## config.mk

```make
export PLATFORM = asap7
export DESIGN_NAME = state_mac_three_flat
export DESIGN_NICKNAME = d
export VERILOG_FILES = /design/src/rtl/state_mac_three_if.sv /design/src/rtl/state_mac_three.sv /design/src/flat_wrapper.sv
export SDC_FILE = /design/constraint.sdc
export NUM_CORES = 1
export LEC_CHECK = 0
export CAP_MARGIN = 20
export CORE_AREA = 1 1 5.1 5.3
export CORNER = TC
export CTS_BUF_LIST = BUFx4_ASAP7_75t_R
export CTS_CLUSTER_SIZE = 10
export DETAILED_ROUTE_END_ITERATION = 10
export DIE_AREA = 0 0 6.1 6.3
export DONT_BUFFER_PORTS = 1
export MAX_ROUTING_LAYER = M5
export REMOVE_ABC_BUFFERS = 1
export SLEW_MARGIN = 20
export SYNTH_ARGS = -nofsm -noshare
export SYNTH_HDL_FRONTEND = slang
export SYNTH_SLANG_ARGS = --single-unit
```

## constraint.sdc

```tcl
# times in ps, capacitances in fF
create_clock -name i_clk -period 240 [get_ports i_clk]
set_input_delay 12 -clock i_clk [delete_from_list [all_inputs] [get_ports i_clk]]
set_output_delay 12 -clock i_clk [all_outputs]
set_load 2 [all_outputs]
```

## src/rtl/state_mac_three_if.sv

```systemverilog
// Signal bundle for the six-state sequence tracker: control inputs in,
// state code and Moore/Mealy outputs back out.
interface state_mac_three_if;
  logic       i_x;
  logic       i_y;
  logic [2:0] sta;
  logic [1:0] o_z1;
  logic [1:0] o_z2;

  modport master (
    output i_x,
    output i_y,
    input  sta,
    input  o_z1,
    input  o_z2
  );

  modport slave (
    input  i_x,
    input  i_y,
    output sta,
    output o_z1,
    output o_z2
  );
endinterface

```

## src/rtl/state_mac_three.sv

```systemverilog
// Six-state sequence tracker driven by X/Y, with a Moore output decoded from
// the state and a Mealy output that follows the live inputs in S3 and S5.
module state_mac_three (
  input  logic             i_clk,
  input  logic             i_rst_n,
  state_mac_three_if.slave bus
);

  typedef enum logic [2:0] {
    S0 = 3'b000,
    S1 = 3'b001,
    S2 = 3'b010,
    S3 = 3'b011,
    S4 = 3'b100,
    S5 = 3'b101
  } state_e;

  state_e     state_q;
  state_e     state_d;
  logic [1:0] z1;
  logic [1:0] z2;

  always_ff @(posedge i_clk or negedge i_rst_n) begin
    if (!i_rst_n) begin
      state_q <= S0;
    end else begin
      state_q <= state_d;
    end
  end

  // Any code outside S0..S5 recovers to S0 on the next edge.
  always_comb begin
    state_d = S0;
    case (state_q)
      S0: state_d = bus.i_x ? S1 : S0;
      S1: begin
        if (!bus.i_x) begin
          state_d = S2;
        end else begin
          state_d = bus.i_y ? S1 : S0;
        end
      end
      S2: begin
        if (bus.i_x) begin
          state_d = S3;
        end else begin
          state_d = bus.i_y ? S2 : S0;
        end
      end
      S3: begin
        if (!bus.i_x) begin
          state_d = S4;
        end else begin
          state_d = bus.i_y ? S3 : S5;
        end
      end
      S4: state_d = bus.i_x ? S5 : S0;
      S5: begin
        if (!bus.i_y) begin
          state_d = S0;
        end else begin
          state_d = bus.i_x ? S1 : S5;
        end
      end
      default: state_d = S0;
    endcase
  end

  // Outputs are forced low while reset is held, independent of the inputs.
  always_comb begin
    z1 = 2'b00;
    z2 = 2'b00;
    if (i_rst_n) begin
      case (state_q)
        S1, S2: z1 = 2'b01;
        S3, S4: z1 = 2'b10;
        S5:     z1 = 2'b11;
        default: z1 = 2'b00;
      endcase
      case (state_q)
        S3:      z2 = {bus.i_y, bus.i_x};
        S5:      z2 = {bus.i_x, bus.i_y};
        default: z2 = 2'b00;
      endcase
    end
  end

  assign bus.sta  = state_q;
  assign bus.o_z1 = z1;
  assign bus.o_z2 = z2;

endmodule

```

## src/flat_wrapper.sv

```systemverilog
// flat-port wrapper written by rule: the top's interface ports become plain ports
module state_mac_three_flat 
  (i_clk, i_rst_n, bus_i_x, bus_i_y, bus_sta, bus_o_z1, bus_o_z2);
  state_mac_three_if bus_i ();
  input  logic i_clk;
  input  logic i_rst_n;
  input wire logic [$bits(bus_i.i_x)-1:0] bus_i_x;
  input wire logic [$bits(bus_i.i_y)-1:0] bus_i_y;
  output wire logic [$bits(bus_i.sta)-1:0] bus_sta;
  output wire logic [$bits(bus_i.o_z1)-1:0] bus_o_z1;
  output wire logic [$bits(bus_i.o_z2)-1:0] bus_o_z2;
  assign bus_i.i_x = bus_i_x;
  assign bus_i.i_y = bus_i_y;
  assign bus_sta = bus_i.sta;
  assign bus_o_z1 = bus_i.o_z1;
  assign bus_o_z2 = bus_i.o_z2;
  state_mac_three u_core (.i_clk(i_clk), .i_rst_n(i_rst_n), .bus(bus_i));
endmodule
```

==> flow_summary.toml <==
[run_status]
status = "finished, final reports clean"

[yosys]
synth-seq-cells = 3
ys_seq_area_share_pct = 30.35
syn-instance-count = 30
yosys_warnings = 1
synth_cell_types = 17
synth_area_sq_um = 3.747
ys_top_cells_by_area = "DFFASRHQNx1, AND2x2, AO21x1, AND2x4, AO22x1"
yosysTopAreaCellShare_pct = 30.35
synth_area_leader_cell = "DFFASRHQNx1"
syn_area_per_cell_sq_um = 0.1249

[layout]
fin_area_sq_um = 5.715
drive_gt1_share_pct = 59.09
largest_register_ffs = 3
multiInputGateArea_sq_um = 2.216
ff_latch_area_sq_um = 1.137
antennaDiodeCount = 0
fillers = 91
areaGrowthSynthToFinish_pct = 52.53
nets = 49
post_layout_nonfiller_instances = 74

[detailed_routing]
wl_m4_microns = 8
wl_m3_microns = 39
viasPerCell = 4.351
wl_m2_microns = 32
totalWireLength_microns = 90
vias = 322
drc_errors = 0
firstDrtPassIters = 3
ant_nets = 0
drt_iter0_markers = 4
wl_per_cell_microns = 1.216

[critical_path]
worst-r2r-cell-count = 4
crit_fanout = 7
rrSetupSlack_ps = 49
endpoint_kind = "output pin"
startpoint_type = "flip-flop"
cp.required_ps = 228
arrival_ps = 221
r2r_start = "u_core.bus.sta[0]$_DFF_PN0_"
worstReg2RegEnd = "u_core.bus.sta[1]$_DFF_PN0_"
startpoint = "u_core.bus.sta[0]$_DFF_PN0_"
crit_type = "flip-flop to output pin"

[sta]
rsz0062_at_grt = "no"
fin_hold_ws_ps = 2.058
tns_ps = 0
slew_headroom_pct = 77.45
finalClockSkew_ps = 1.299
period_minus_slack_ps = 232.5
fmaxAchievable_ghz = 4.301
hold_viol = 0
tightest_slew_ps = 72.16
slew_viol_final = 0
fin_crit_sh_pct = 96.88
setup_viol = 0

[die]
fp.dieH_microns = 6.300
io-pin-count = 11
row_count = 15
die_area_sq_um = 38.43
core_sq_um = 16.40
fp.dieW_microns = 6.100
initial_core_util_pct = 22.84

[clock_tree]
clock_path_buffers = 2
cts_made_buffers = 3
clkLatencyLatePin_ps = 45
cts_sinks = 3
cts_resized = 0
cts_htree_levels = 1
clock_tree.root_cell = "BUFx4"
cts_tree = "done"
clk_pin_slew_ps = 11

[power]
p_leak_nw = 4.172
p_per_area_mw_per_mm2 = 23690
max-vdd-ir-drop_mv = 5.327

[grt]
grt_pass1_wl_microns = 144
grt_pass1_vias = 320
grt_usage_pct = 4.229
grt_max_degree = 8
grt_remaining_overflow = 0

[placed_design]
port_buffers = 0
detailed_place_hpwl_microns = 63.10
post-place-cells = 62
placed_area_sq_um = 4.709
place_congestion = 0.4720

[min_path]
min_path_type = "primary input to flip-flop"
hp-start = "bus_i_y"
min_path_cells = 3
min_to = "u_core.bus.sta[2]$_DFF_PN0_"

[job]
max_cap_viol_count = 0
-- cell usage in the layout (no fill, tap or decap), drive strengths merged --
cell type / count
INV: 5
AND3: 2
DFFASRHQN: 3
AO32: 2
OR3: 1
BUF: 12
OA211: 1
TIEHI: 3
MAJ: 1
AO21: 5
AO22: 2
AND2: 6
NOR2: 1
-- power by group --
group	internal [W]	switching (W)
registers	0.0000211	0.0000101
clock network	0.0000294	0.00000865
logic	0.0000359	0.0000302
total	0.0000864	0.0000490
-- what timing repair did --
action	4_1_cts	5_1_grt
hold endpoints to repair	5	0
hold buffers	7	0
setup buffers	0	1
setup endpoints to repair	0	2
-- metal layers --
layer	GRT usage [%]	share of wire [%]	vias to the layer above
M1	-	-	129
M2	6.557	36	169
M3	5.207	43	16
M4	0.9174	8.9	8
M5	3.591	10	0
M6	-	0	0
M7	-	0	-
-- synthesized netlist by cell type --
library cell / number
DFFASRHQNx1: 3
INVx1: 2
NOR2x1: 1
AND2x2: 4
AO21x2: 1
AO32x1: 2
TIEHIx1: 1
AO22x1: 2
AO21x1: 4
OA211x2: 1
INVx4: 1
MAJx2: 1
AND2x4: 2
OR3x1: 1
INVx5: 1
INVx3: 1
AND3x2: 2
-- kinds of logic (layout without fill, tap and decap cells) --
group           after synthesis  count (layout)  synth area share, %
flops                         3               3                30.35
simple gates                 10              10                27.24
fa+ha+maj                     1               1                3.502
compound gates               10              10                28.40
other cells                   1               3                1.167
buf+inv                       5              17                9.339
-- final cells by class --
| class | instances | area share (%) |
|---|---|---|
| Sequential cell | 3 | 19.90 |
| Timing Repair Buffer | 8 | 10.46 |
| Tap cell | 30 | 15.31 |
| Inverter | 5 | 6.122 |
| Tie cell | 3 | 2.296 |
| Clock buffer | 4 | 7.143 |
| Multi-Input combinational cell | 21 | 38.78 |
-- how the worst max path moves through the flow --
stage                   to  slack, ps  cells past startpoint
3_3_place_gp   bus_o_z2[1]         52                      4
5_1_grt        bus_o_z1[0]          1                      4
2_1_floorplan  bus_o_z2[0]         60                      4
3_5_place_dp   bus_o_z2[1]         52                      4
6_report       bus_o_z1[0]          7                      4
4_1_cts        bus_o_z2[1]          4                      4
-- through the flow --
| step | utilization [%] | worst slack (ps) | total power [W] |
|---|---|---|---|
| 2_1_floorplan | - | 59.65 | 0.00008515 |
| 3_3_place_gp | 28.71 | 52.14 | 0.00009060 |
| 3_5_place_dp | 28.71 | 51.78 | 0.00009087 |
| 4_1_cts | 34.31 | 3.507 | 0.0001333 |
| 5_1_grt | 34.84 | 1.472 | 0.0001403 |
| 6_report | 34.84 | 7.494 | 0.0001354 |
-- critical path, cell delays in order, from the launching register on --
cell and delay (ps):
DFFASRHQNx1 85, INVx5 20, AND2x2 27, AO21x1 21, AND2x2 22
(Power assumes the default switching activity.)
